==> config.mk <==
export PLATFORM = asap7
export DESIGN_NAME = uart_tx_arbiter
export DESIGN_NICKNAME = d
export VERILOG_FILES = /design/src/rtl/uart_tx_arbiter.sv
export SDC_FILE = /design/constraint.sdc
export NUM_CORES = 1
export LEC_CHECK = 0
export ABC_AREA = 1
export BUFFER_PORTS_ARGS = -buffer_cell BUFx2_ASAP7_75t_R
export CAP_MARGIN = 20
export CORE_ASPECT_RATIO = 1.75
export CORE_UTILIZATION = 55
export CORNER = BC
export CTS_CLUSTER_DIAMETER = 40
export DETAILED_ROUTE_END_ITERATION = 8
export GPL_TIMING_DRIVEN = 0
export MAX_ROUTING_LAYER = M5
export PLACE_DENSITY = 0.87
export SYNTH_ARGS = -nofsm -noshare
export SYNTH_HDL_FRONTEND = slang
export SYNTH_SLANG_ARGS = --single-unit
export TNS_END_PERCENT = 100
==> constraint.sdc <==
# times in ps, capacitances in fF
create_clock -name clk -period 620 [get_ports clk]
set_input_delay 124 -clock clk [delete_from_list [all_inputs] [get_ports clk]]
set_output_delay 124 -clock clk [all_outputs]
set_load 5 [all_outputs]
==> src/rtl/uart_tx_arbiter.sv <==
// uart_tx_arbiter
// Shares one UART transmitter among NUM_REQ byte producers with round-robin
// arbitration. The arbiter latches the winning byte, pulses tx_start and the
// winner's gnt for one cycle, then follows the transmitter's tx_busy through
// acceptance and completion before it arbitrates again.
//
// Optional feature: define UART_ARB_TIMEOUT_EN to build a watchdog. The
// watchdog aborts a frame the transmitter never accepts or never finishes.
// When the macro is undefined, the watchdog is not built and timeout_err is
// tied low.
//
// Build notes:
// - Every output is registered.
// - Reset is synchronous and active high.

module uart_tx_arbiter #(
    parameter int NUM_REQ        = 4,
    parameter int DATA_W         = 8,
    parameter int TIMEOUT_CYCLES = 8192
) (
    input  logic                       clk,
    input  logic                       reset,
    input  logic [NUM_REQ-1:0]         req,
    input  logic [NUM_REQ*DATA_W-1:0]  req_data,
    output logic [NUM_REQ-1:0]         gnt,
    output logic                       tx_start,
    output logic [DATA_W-1:0]          tx_data,
    input  logic                       tx_busy,
    output logic [$clog2(NUM_REQ)-1:0] grant_id,
    output logic                       arb_busy,
    output logic                       timeout_err
);

    localparam int IW = $clog2(NUM_REQ);

    localparam logic [1:0] ST_IDLE      = 2'd0;
    localparam logic [1:0] ST_ISSUE     = 2'd1;
    localparam logic [1:0] ST_WAIT_BUSY = 2'd2;
    localparam logic [1:0] ST_WAIT_DONE = 2'd3;

    // After reset the pointer sits on the last requester, so the search
    // starts at requester 0.
    localparam logic [IW-1:0]      PTR_RESET = IW'(NUM_REQ - 1);
    localparam logic [NUM_REQ-1:0] GNT_ONE   = NUM_REQ'(1);

    logic [1:0]         state_q,    state_d;
    logic [IW-1:0]      ptr_q,      ptr_d;
    logic [IW-1:0]      grant_id_q, grant_id_d;
    logic [DATA_W-1:0]  tx_data_q,  tx_data_d;
    logic [NUM_REQ-1:0] gnt_q,      gnt_d;
    logic               tx_start_q, tx_start_d;
    logic               arb_busy_q, arb_busy_d;

    logic               found;
    logic [IW-1:0]      winner;
    logic [IW-1:0]      cand;
    logic [DATA_W-1:0]  winner_byte;

    // Round-robin search: the first set req bit at ptr+1, ptr+2, ... wrapping
    // modulo NUM_REQ. ptr itself is checked last.
    always_comb begin
        found  = 1'b0;
        winner = '0;
        cand   = '0;
        for (int off = 1; off <= NUM_REQ; off++) begin
            cand = IW'((int'(ptr_q) + off) % NUM_REQ);
            if (!found && req[cand]) begin
                found  = 1'b1;
                winner = cand;
            end
        end
    end

    assign winner_byte = req_data[int'(winner)*DATA_W +: DATA_W];

`ifdef UART_ARB_TIMEOUT_EN
    localparam int CW = $clog2(TIMEOUT_CYCLES + 1);

    logic [CW-1:0] wd_cnt_q, wd_cnt_d;
    logic          wd_expired;
    logic          timeout_q, timeout_d;

    // The count restarts on every new frame and advances once per wait
    // cycle. It reaches TIMEOUT_CYCLES-1 in the last wait cycle allowed.
    always_comb begin
        wd_cnt_d = wd_cnt_q;
        if (state_q == ST_ISSUE) begin
            wd_cnt_d = '0;
        end else if (state_q == ST_WAIT_BUSY || state_q == ST_WAIT_DONE) begin
            wd_cnt_d = wd_cnt_q + CW'(1);
        end
    end

    assign wd_expired = (wd_cnt_q == CW'(TIMEOUT_CYCLES - 1));

    // Watchdog count and the one-cycle abort flag.
    always_ff @(posedge clk) begin
        if (reset) begin
            wd_cnt_q  <= '0;
            timeout_q <= 1'b0;
        end else begin
            wd_cnt_q  <= wd_cnt_d;
            timeout_q <= timeout_d;
        end
    end

    assign timeout_err = timeout_q;
`else
    assign timeout_err = 1'b0;
`endif

    // Next-state logic.
    // - The IDLE decision loads the byte, the index and the one-cycle strobes
    //   together, so all of them are visible during ISSUE.
    // - ptr and grant_id already show the winner while ISSUE is active.
    always_comb begin
        state_d    = state_q;
        ptr_d      = ptr_q;
        grant_id_d = grant_id_q;
        tx_data_d  = tx_data_q;
        gnt_d      = '0;
        tx_start_d = 1'b0;
`ifdef UART_ARB_TIMEOUT_EN
        timeout_d  = 1'b0;
`endif

        case (state_q)
            ST_IDLE: begin
                if (found) begin
                    state_d    = ST_ISSUE;
                    tx_data_d  = winner_byte;
                    ptr_d      = winner;
                    grant_id_d = winner;
                    gnt_d      = GNT_ONE << winner;
                    tx_start_d = 1'b1;
                end
            end
            ST_ISSUE: begin
                state_d = ST_WAIT_BUSY;
            end
            ST_WAIT_BUSY: begin
                if (tx_busy) begin
                    state_d = ST_WAIT_DONE;
                end
            end
            ST_WAIT_DONE: begin
                if (!tx_busy) begin
                    state_d = ST_IDLE;
                end
            end
            default: begin
                state_d = ST_IDLE;
            end
        endcase

`ifdef UART_ARB_TIMEOUT_EN
        // Normal completion in the limit cycle takes precedence over the abort.
        if ((state_q == ST_WAIT_BUSY || state_q == ST_WAIT_DONE) && wd_expired &&
            !(state_q == ST_WAIT_DONE && !tx_busy)) begin
            state_d   = ST_IDLE;
            timeout_d = 1'b1;
        end
`endif

        arb_busy_d = (state_d != ST_IDLE);
    end

    // State and registered outputs. A reset discards any latched byte.
    always_ff @(posedge clk) begin
        if (reset) begin
            state_q    <= ST_IDLE;
            ptr_q      <= PTR_RESET;
            grant_id_q <= '0;
            tx_data_q  <= '0;
            gnt_q      <= '0;
            tx_start_q <= 1'b0;
            arb_busy_q <= 1'b0;
        end else begin
            state_q    <= state_d;
            ptr_q      <= ptr_d;
            grant_id_q <= grant_id_d;
            tx_data_q  <= tx_data_d;
            gnt_q      <= gnt_d;
            tx_start_q <= tx_start_d;
            arb_busy_q <= arb_busy_d;
        end
    end

    assign gnt      = gnt_q;
    assign tx_start = tx_start_q;
    assign tx_data  = tx_data_q;
    assign grant_id = grant_id_q;
    assign arb_busy = arb_busy_q;

endmodule

# Word level (Yosys, flattened, before mapping)
# Index checks and enable logic that the tools add are counted.
[classes]
magnitude_cmp = 4
n_bitwise = 2
shift = 2
n_mux = 21
n_addsub = 4
n_eq_ne = 3
reduce_logical = 11
[ops]
columns = ["operator", "count"]
rows = [
  ["$shiftx A32 B6 Y8", 1],
  ["$mux W2", 7],
  ["$lt A2 B3 Y1 const B", 4],
  ["$mux W1", 9],
  ["$bmux W1 S2", 4],
  ["$pmux W2 S4", 1],
  ["$add A2 B1 Y2 const B", 2],
  ["$add A2 B2 Y2 const B", 2],
  ["$eq A2 B2 Y1 const B", 2],
  ["$shl A1 B2 Y4 const A", 1],
  ["$logic_and A1 B1 Y1", 3],
  ["$logic_not A1 Y1", 3],
  ["$reduce_or A3 Y1", 1],
  ["$eq A2 B1 Y1 const B", 1],
  ["$logic_not A2 Y1", 1],
  ["$not A1 Y1", 2],
  ["$reduce_and A2 Y1", 1],
  ["$reduce_bool A2 Y1", 1],
  ["$reduce_or A2 Y1", 1],
]
[word_totals]
input_bits = 39
reg_bits = 20
wordCells = 54
out_inout_bits = 17

# Logic depth before layout (Yosys ltp)
# Gate-level depths: netlist of the first run.
[logic_depth]
ltp_word = 16
ltp_mapped = 12

# Worst setup path before layout of the first run
# No wires, ideal clock.
[synth_timing]
kind = "input -> register"
from = "in req[2]"
to = "reg tx_data_q[1], in the netlist tx_data[1]"
setup_time_ps = 15.2
setup_slack_ps = 324.3
path_stages = 10
arrival_ps = 280.5
cell_sequence = "INVx1 -> OAI21x1 -> NAND2x1 -> AND2x2 -> AOI21x1 -> OAI21x1 -> BUFx6f -> AND2x2 -> OAI21x1 -> OAI21x1"
[synth_between]
elab_chain_len = 13
elab_cells_between_ends = 24
classes_between = "1 x shift; 16 x mux; 7 x reduce/logical"
[synth_lines]
columns = ["item", "line", "source"]
rows = [
  ["start, declared", "23", "input logic [NUM_REQ-1:0] req,"],
  ["$bmux W1 S2", "67", "if (!found && req[cand]) begin"],
  ["$mux W1 (implied by the code)", "67", ""],
  ["$mux W1", "67", ""],
  ["$logic_not A1 Y1", "67", ""],
  ["$logic_and A1 B1 Y1", "67", ""],
  ["$mux W1", "67", ""],
  ["$logic_not A1 Y1", "67", ""],
  ["$logic_and A1 B1 Y1", "67", ""],
  ["$mux W1", "67", ""],
  ["$logic_not A1 Y1", "67", ""],
  ["$logic_and A1 B1 Y1", "67", ""],
  ["$mux W2 or $mux W1 (tied branches)", "67", ""],
  ["$shiftx A32 B6 Y8 or $reduce_and A2 Y1 (tied branches)", "-", ""],
  ["end signal, assigned", "182", "tx_data_q <= tx_data_d;"],
  ["end, declared", "49", "logic [DATA_W-1:0] tx_data_q, tx_data_d;"],
]
# Parallel ways exist; a longest one is shown, timed or not. The select of a mux whose other input is x is not followed.
# A chain may end at the register's enable or synchronous reset.

# Worst setup path in the final report of the first run
[layout_timing]
from = "in req[1]"
to = "reg tx_data_q[1], in the netlist tx_data[1]"
# The elaborated chain is that of the path after synthesis.

==> flow_summary.ini, run 1 <==
[final_layout]
final_area_um2 = 29.1
fillers = 231
final_common_cell = BUFx2
fin_nets = 307
final_util_pct = 71.6
layout_common_cells = 59 x BUFx2, 43 x INVx1, 40 x OAI21x1
drive_above_1_share_pct = 36.7
regArea_um2 = 5.83
area_growth_pct = 26.1
multi_input_area_um2 = 14.1
antenna_cells = 0

[synthesis]
yosys.area.top_type_share_pct = 25.2
synth_area_leaders = DFFHQNx1 25%, OAI21x1 20%, NAND2x1 12%, INVx1 8.1%, NOR2x1 7.2%
synth_top_area_cell = DFFHQNx1
syn_area_per_cell_um2 = 0.111
ys_warn_count = 1
syn_area_um2 = 23.1
synthCells = 209
synth-seq-cells = 20
yosysUniqueCellTypes = 27
synth-seq-area-share_pct = 25.2
syn_nets = 248

[die]
dieArea_um2 = 72.9
io_pins = 56
rows = 31
core_area_um2 = 40.7
die_h_um = 10.6
start_util_pct = 56.8
die_w_um = 6.90

[drt]
first_iter_violations = 4
via_count = 1715
wl_m2_um = 126
routedWlPerCell_um = 1.23
route.m4.wl_um = 33
firstDrtPassIters = 2
m3_length_um = 221
final_antenna_net_count = 0
routed_wl_um = 406
routed_via_density = 5.21
drc = 0

[sta]
worst_slew_pin_slew_ps = 88.9
period_share_pct = 46.7
fin_worst_skew_ps = 3.04
fmax_mhz = 3450
rsz0062_at_grt = false
setup_viol = 0
drv_slew = 0
final.setup.tns_ps = 0
period_needed_ps = 290
final-hold-violation-count = 0
slew_headroom_pct = 72.2
fin_ws_ps = 330

[min_path]
hp-class = register to register

[place]
dpl_cell_area_um2 = 28.9
gp_congestion = 0.545
dpl.hpwl_um = 364
port_buffers = 54
post-place-ws_ps = 290

[setup_path]
end_kind = register
cp.arrival_ps = 316
worstPathRequired_ps = 646
start_kind = input port
crit_type = input port to register
path_max_fanout = 10
r2r_setup_slack_ps = 373

[clock_network]
cts_made_buffers = 3
clkSinkCount = 20
cts_setup_buffers = 0
cts_tree = done
cts_resized = 0
htree_levels = 1
clkTransAtPathRegs_ps = 29
insertion_delay_ps = 35
clk_path_buf_depth = 2
hold_buffers = 0
cts_root_buf = BUFx2

[power_and_ir_drop]
p_per_area_nw_per_um2 = 15200
irDropWorstVdd_mv = 6.47
leakage_nw = 17.2

[global_routing]
grt.total_usage_pct = 9.42
grt_pass1_wl_um = 700
grt.overflow.total = 0
grt_pass1_vias = 1810
grt_max_degree = 13

[status]
status = completed

[job]
maxCapViolations = 0
-- Yosys cell counts, drive strengths merged --
cell type	number
AOI22	1
OR4	1
NAND2	32
XOR2	1
NOR2	23
OAI21	40
OA21	3
NAND3	3
NOR3	1
AO21	4
TIELO	1
AOI21	4
INV	45
AND2	20
AND3	1
AO22	1
BUF	8
DFFHQN	20
-- layout make-up --
| cell class | instances | share of cell area, % |
|---|---|---|
| clock buffer | 3 | 0.750 |
| multi-input combinational | 135 | 48.5 |
| timing repair buffer | 54 | 13.5 |
| clock inverter | 1 | 0.250 |
| inverter | 45 | 6.90 |
| sequential | 20 | 20.0 |
| tie | 1 | 0.150 |
| tap | 62 | 6.20 |
| buffer | 8 | 3.70 |
-- layer usage --
metal,track usage (%),vias to the layer above,part of all wire [%]
M6,-,0,0
M4,2.97,27,8.1
M2,11.8,869,31
M1,-,749,-
M7,-,-,0
M3,16.8,70,54
M5,3.36,0,6.2
-- final timing paths --
kind,from,end,depth (start not counted)
max,req[1],tx_data[1],11
min,grant_id[1],grant_id[1],2
max reg2reg,ptr_q[0],tx_data[2],12
min reg2reg,grant_id[1],grant_id[1],2
-- sequential cells by signal (all words and copies together), names as in the netlist --
signal    count
grant_id      2
ptr_q         2
tx_data       8
tx_start      1
state_q       2
arb_busy      1
gnt           4
-- metrics by stage --
stage | hold WS (ps) | power [mW] | instances
2_1_floorplan | 55.6 | 0.380 | 209
3_3_place_gp | 45.5 | 0.420 | 325
6_report | 46.5 | 0.443 | 329
3_5_place_dp | 45.8 | 0.423 | 325
4_1_cts | 46.9 | 0.445 | 329
5_1_grt | 49.5 | 0.460 | 329
-- cells by family after synthesis --
group                  Yosys count  synth area share [%]
AO/OA/AOI/OAI                   53                  26.2
other                            1                 0.189
XOR/XNOR                         1                 0.694
flip-flops                      20                  25.2
buffers and inverters           53                  13.4
AND/OR/NAND/NOR                 81                  34.3
-- where the power goes --
part	total [mW]	internal, mW	switching, mW
Combinational	0.332	0.129	0.203
Sequential	0.0870	0.0800	0.00692
Clock	0.0240	0.00752	0.0164
-- worst max-delay path, stage by stage --
cell and delay [ps]:
BUFx2 16, NAND2x1 11, OAI21x1 23, NAND2x2 18
AND2x2 19, AOI21x1 9, OAI21x1 32, BUFx6f 24
AND2x2 16, OAI21x1 8, OAI21x1 9
Note: power is estimated with default switching activity, not from simulation.
==> run 2: changes to the inputs <==
--- a/config.mk
+++ b/config.mk
@@ -9,13 +9,13 @@
 export BUFFER_PORTS_ARGS = -buffer_cell BUFx2_ASAP7_75t_R
 export CAP_MARGIN = 20
 export CORE_ASPECT_RATIO = 1.75
-export CORE_UTILIZATION = 55
+export CORE_UTILIZATION = 52
 export CORNER = BC
 export CTS_CLUSTER_DIAMETER = 40
 export DETAILED_ROUTE_END_ITERATION = 8
 export GPL_TIMING_DRIVEN = 0
 export MAX_ROUTING_LAYER = M5
-export PLACE_DENSITY = 0.87
+export PLACE_DENSITY = 0.83
 export SYNTH_ARGS = -nofsm -noshare
 export SYNTH_HDL_FRONTEND = slang
 export SYNTH_SLANG_ARGS = --single-unit
==> constraint.sdc (replaced) <==
# times in ps, capacitances in fF
create_clock -name clk -period 295 [get_ports clk]
set_input_delay 59 -clock clk [delete_from_list [all_inputs] [get_ports clk]]
set_output_delay 59 -clock clk [all_outputs]
set_load 5 [all_outputs]
==> run 2 against run 1 <==
Compared with the run above: global-route usage shrank 0.13 points; final area is 0.20% higher; clock skew about the same; combinational power increased by 110%; critical path depth grew 1; count of clock-buffer cells in the layout unchanged; die area rose by 4.4%; setup slack lost 280 ps; critical path type is now register to register.
==> flow_summary.ini, run 2 (synthesized netlist as in run 1, its figures left out) <==
[setup_path]
critPathSlowestCell = DFFHQNx1
critPathMaxStageDelay_ps = 42
path_common_cell = OAI21x1
start_kind = register
crit_type = register to register
worstPathRequired_ps = 322
path_max_fanout = 10
r2r_setup_slack_ps = 47
critPathTopFamily = simple AND/OR/NAND/NOR gates
cp.arrival_ps = 276
end_kind = register
critical_path.cell_chain = BUFx6f > INVx2 > NAND2x1 > NAND2x1 > NOR2x1 > NOR2x1 > NAND3x1 > OAI21x1 > BUFx4f > OAI21x1 > OAI21x1 > OAI21x1
crit_buf_inv = 3

[drt]
via_count = 1700
first_iter_violations = 6
final_antenna_net_count = 0
firstDrtPassIters = 4
drc = 0
routed_via_density = 5.14
routedWlPerCell_um = 1.24
routed_wl_um = 409

[final_layout]
final_common_cell = BUFx2
final_area_um2 = 29.2
layout_common_cells = 59 x BUFx2, 43 x INVx1, 40 x OAI21x1
drive_above_1_share_pct = 36.7
fillers = 239
largest_reg_flops = 8
final_util_pct = 68.0
antenna_cells = 0
area_growth_pct = 26.4
fin_nets = 307

[die]
core_area_um2 = 42.9
start_util_pct = 53.8
rows = 32
die_h_um = 10.8
dieArea_um2 = 76.1
io_pins = 56
die_w_um = 7.04

[job]
maxCapViolations = 0

[sta]
drv_slew = 0
setup_viol = 0
period_needed_ps = 248
fin_worst_skew_ps = 3.08
fin_ws_ps = 46.8
period_share_pct = 84.1
fmax_mhz = 4030
final-hold-violation-count = 0
worst_slew_pin_slew_ps = 87.8
final.setup.tns_ps = 0
rsz0062_at_grt = false
slew_headroom_pct = 72.6

[place]
dpl_cell_area_um2 = 28.9
post-place-ws_ps = 31.6
gp_congestion = 0.553
dpl.hpwl_um = 364
port_buffers = 54

[min_path]
hp-class = input port to register

[clock_network]
clkTransAtPathRegs_ps = 28
cts_root_buf = BUFx2
htree_levels = 1
cts_resized = 0
cts_made_buffers = 3
clk_path_buf_depth = 2
hold_buffers = 0
insertion_delay_ps = 35
cts_setup_buffers = 0
clkSinkCount = 20
cts_tree = done

[global_routing]
grt_pass1_wl_um = 707
grt_pass1_vias = 1815
grt_max_degree = 13
grt.overflow.total = 0
grt.total_usage_pct = 9.29

[power_and_ir_drop]
irDropWorstVdd_mv = 9.15
p_per_area_nw_per_um2 = 31800
leakage_nw = 17.2

[status]
status = completed
-- run 2: report_power, final --
part	internal [mW]	switching (mW)	leakage (nW)
sequential	0.168	0.0147	3.18
clock	0.0158	0.0347	0.179
combinational	0.271	0.425	13.8
total	0.455	0.474	17.2
-- run 2: path summary, 6_finish.rpt --
kind                 from          end  cells after the start
min reg2reg   grant_id[1]  grant_id[1]                      2
max reg2reg      ptr_q[0]   tx_data[7]                     12
min          req_data[18]   tx_data[2]                      5
max              ptr_q[0]   tx_data[7]                     12
-- run 2: stage by stage --
stage / power (mW) / hold slack [ps] / std cells
after floorplan: 0.798 / 55.6 / 209
after global placement: 0.883 / 45.4 / 327
after detailed placement: 0.888 / 45.4 / 327
after CTS: 0.935 / 45.5 / 331
after global routing: 0.967 / 45.4 / 331
final: 0.930 / 45.3 / 331
-- run 2: metal layers --
metal	track usage (%)	routed length, um
M7	-	0
M6	-	0
M5	3.54	27
M4	2.79	34
M3	15.6	206
M2	12.7	140
-- run 2: tightest hold or removal path, cell delays in order --
cell     delay, ps
BUFx2           10
INVx1            6
OAI21x1          6
NOR2x1           7
OAI21x1          6
-- run 2: cell type report --
type                       instances  area, um^2  share of cell area [%]
multi-input combinational        135        14.1                    48.4
sequential                        20        5.83                    20.0
clock inverter                     1      0.0729                   0.250
clock buffer                       3       0.219                   0.749
inverter                          45        2.01                    6.89
tie                                1      0.0437                   0.150
buffer                             8        1.08                    3.69
tap                               64        1.87                    6.39
timing repair buffer              54        3.94                    13.5
==> run 3: changes to the inputs <==
--- a/config.mk
+++ b/config.mk
@@ -9,13 +9,13 @@
 export BUFFER_PORTS_ARGS = -buffer_cell BUFx2_ASAP7_75t_R
 export CAP_MARGIN = 20
 export CORE_ASPECT_RATIO = 1.75
-export CORE_UTILIZATION = 52
+export CORE_UTILIZATION = 47
 export CORNER = BC
 export CTS_CLUSTER_DIAMETER = 40
 export DETAILED_ROUTE_END_ITERATION = 8
 export GPL_TIMING_DRIVEN = 0
 export MAX_ROUTING_LAYER = M5
-export PLACE_DENSITY = 0.83
+export PLACE_DENSITY = 0.79
 export SYNTH_ARGS = -nofsm -noshare
 export SYNTH_HDL_FRONTEND = slang
 export SYNTH_SLANG_ARGS = --single-unit
==> constraint.sdc (replaced) <==
# times in ps, capacitances in fF
create_clock -name clk -period 210 [get_ports clk]
set_input_delay 42 -clock clk [delete_from_list [all_inputs] [get_ports clk]]
set_output_delay 42 -clock clk [all_outputs]
set_load 5 [all_outputs]
==> run 3 against run 2 <==
Compared with the run above: the flow now finishes with violations (setup timing); combinational power grew 72%; non-clock buffer count is 21 higher; sequential cell count did not move; maximum frequency rose by 7.5%; clock skew up 0.77 ps; power increased by 64%; critical path type unchanged.
==> flow_summary.ini, run 3 (synthesized netlist as in run 1, its figures left out) <==
[sta]
rsz0062_at_grt = true
fin_worst_skew_ps = 3.84
whs_ps = 29.5
worst_slew_pin_slew_ps = 88.4
period_share_pct = 110
slew_headroom_pct = 72.4
drv_slew = 0
setup_viol = 15
fin_ws_ps = -20.9
final.setup.tns_ps = -210
period_needed_ps = 231
final-hold-violation-count = 0
fmax_mhz = 4330

[final_layout]
largest_reg_flops = 8
fin_nets = 328
antenna_cells = 0
fillers = 267
final_util_pct = 67.1
layout_common_cells = 58 x BUFx2, 40 x OAI21x1, 39 x INVx1
area_growth_pct = 39.6
fin_cells = 356
final_common_cell = BUFx2
drive_above_1_share_pct = 46.2
final_area_um2 = 32.3

[status]
status = complete, but fails checks
failed_checks = setup timing

[die]
io_pins = 56
die_w_um = 7.30
die_h_um = 11.3
rows = 34
start_util_pct = 48.1
core_area_um2 = 48.1
dieArea_um2 = 82.3

[drt]
final_antenna_net_count = 0
firstDrtPassIters = 2
routed_via_density = 5.07
routed_wl_um = 454
route.m4.wl_um = 29
wl_m2_um = 143
drc = 0
routedWlPerCell_um = 1.28
first_iter_violations = 3
via_count = 1806
m3_length_um = 259
highest_layer = M5

[place]
dpl_cell_area_um2 = 29.3
port_buffers = 54
dp.cells = 331
gp_congestion = 0.557
dpl.hpwl_um = 368

[setup_path]
crit_type = register to register
end_kind = register
path_max_fanout = 8
start_kind = register
worstPathRequired_ps = 237
cp.arrival_ps = 258

[power_and_ir_drop]
irDropWorstVdd_mv = 19.4
p_per_area_nw_per_um2 = 47100
leakage_nw = 20.2

[clock_network]
hold_buffers = 0
clkTransAtPathRegs_ps = 28
htree_levels = 1
cts_root_buf = BUFx2
clkSinkCount = 20
cts_made_buffers = 3
cts_tree = done
insertion_delay_ps = 36
clk_path_buf_depth = 2

[global_routing]
grt.overflow.total = 0
grt_pass1_wl_um = 776
grt_max_degree = 13
grt.total_usage_pct = 9.59
grt_pass1_vias = 1949

[job]
maxCapViolations = 0

[min_path]
hp-class = input port to register
[run 3: repair_timing]
| action | in CTS | in global routing |
|---|---|---|
| gates cloned | 2 | 0 |
| setup endpoints to repair | 16 | 17 |
| resized for setup | 21 | 1 |
| hold endpoints to repair | 0 | 0 |
| pin swaps | 9 | 7 |
| setup buffers | 18 | 1 |
[run 3: path summary, 6_finish.rpt]
kind,cells past startpoint,endpoint,slack [ps],start
hold reg to reg,2,grant_id[1],46,grant_id[1]
hold / removal,5,tx_data[1],30,req_data[17]
setup / recovery,12,tx_data[1],-21,ptr_q[0]
setup reg to reg,12,tx_data[1],-21,ptr_q[0]
[run 3: critical path, cell delays in order (launching register included)]
cell      delay (ps)
DFFHQNx1          41
BUFx6f            18
BUFx12f           16
NOR2x2            10
NOR2x1            14
NOR2x2            11
NOR2x1            12
NAND3x1           18
OAI21x1           24
BUFx3             26
OAI21x1           11
NOR2x1            11
OAI21x1            9
[run 3: final cells by class]
class                   count  area, um^2  share of cell area (%)
multi-input cells         135        14.8                    45.9
inverters                  45        2.14                    6.64
repair buffers             75        5.95                    18.4
flip-flops and latches     20        5.85                    18.1
tie cells                   1      0.0437                   0.136
well taps                  68        1.98                    6.15
clock inverters             1      0.0729                   0.226
clock buffers               3       0.219                   0.678
plain buffers               8        1.21                    3.75
[run 3: power breakdown]
group	leakage [nW]	internal [mW]	switching [mW]	total, mW
Combinational	16.8	0.527	0.668	1.20
Sequential	3.20	0.237	0.0184	0.256
Clock	0.179	0.0222	0.0474	0.0696
[run 3: layer usage]
layer	vias to the layer above	GRT usage (%)
M1	791	-
M2	910	12.5
M3	80	17.7
M4	25	2.26
M5	0	2.59
M6	0	-
M7	-	-
[run 3: metrics by stage]
stage               power [mW]  worst slack (ps)
global route              1.57             -28.8
detailed placement        1.27             -38.6
CTS                       1.51             -19.9
global placement          1.26             -36.9
finish                    1.52             -20.9
floorplan                 1.14             -17.5
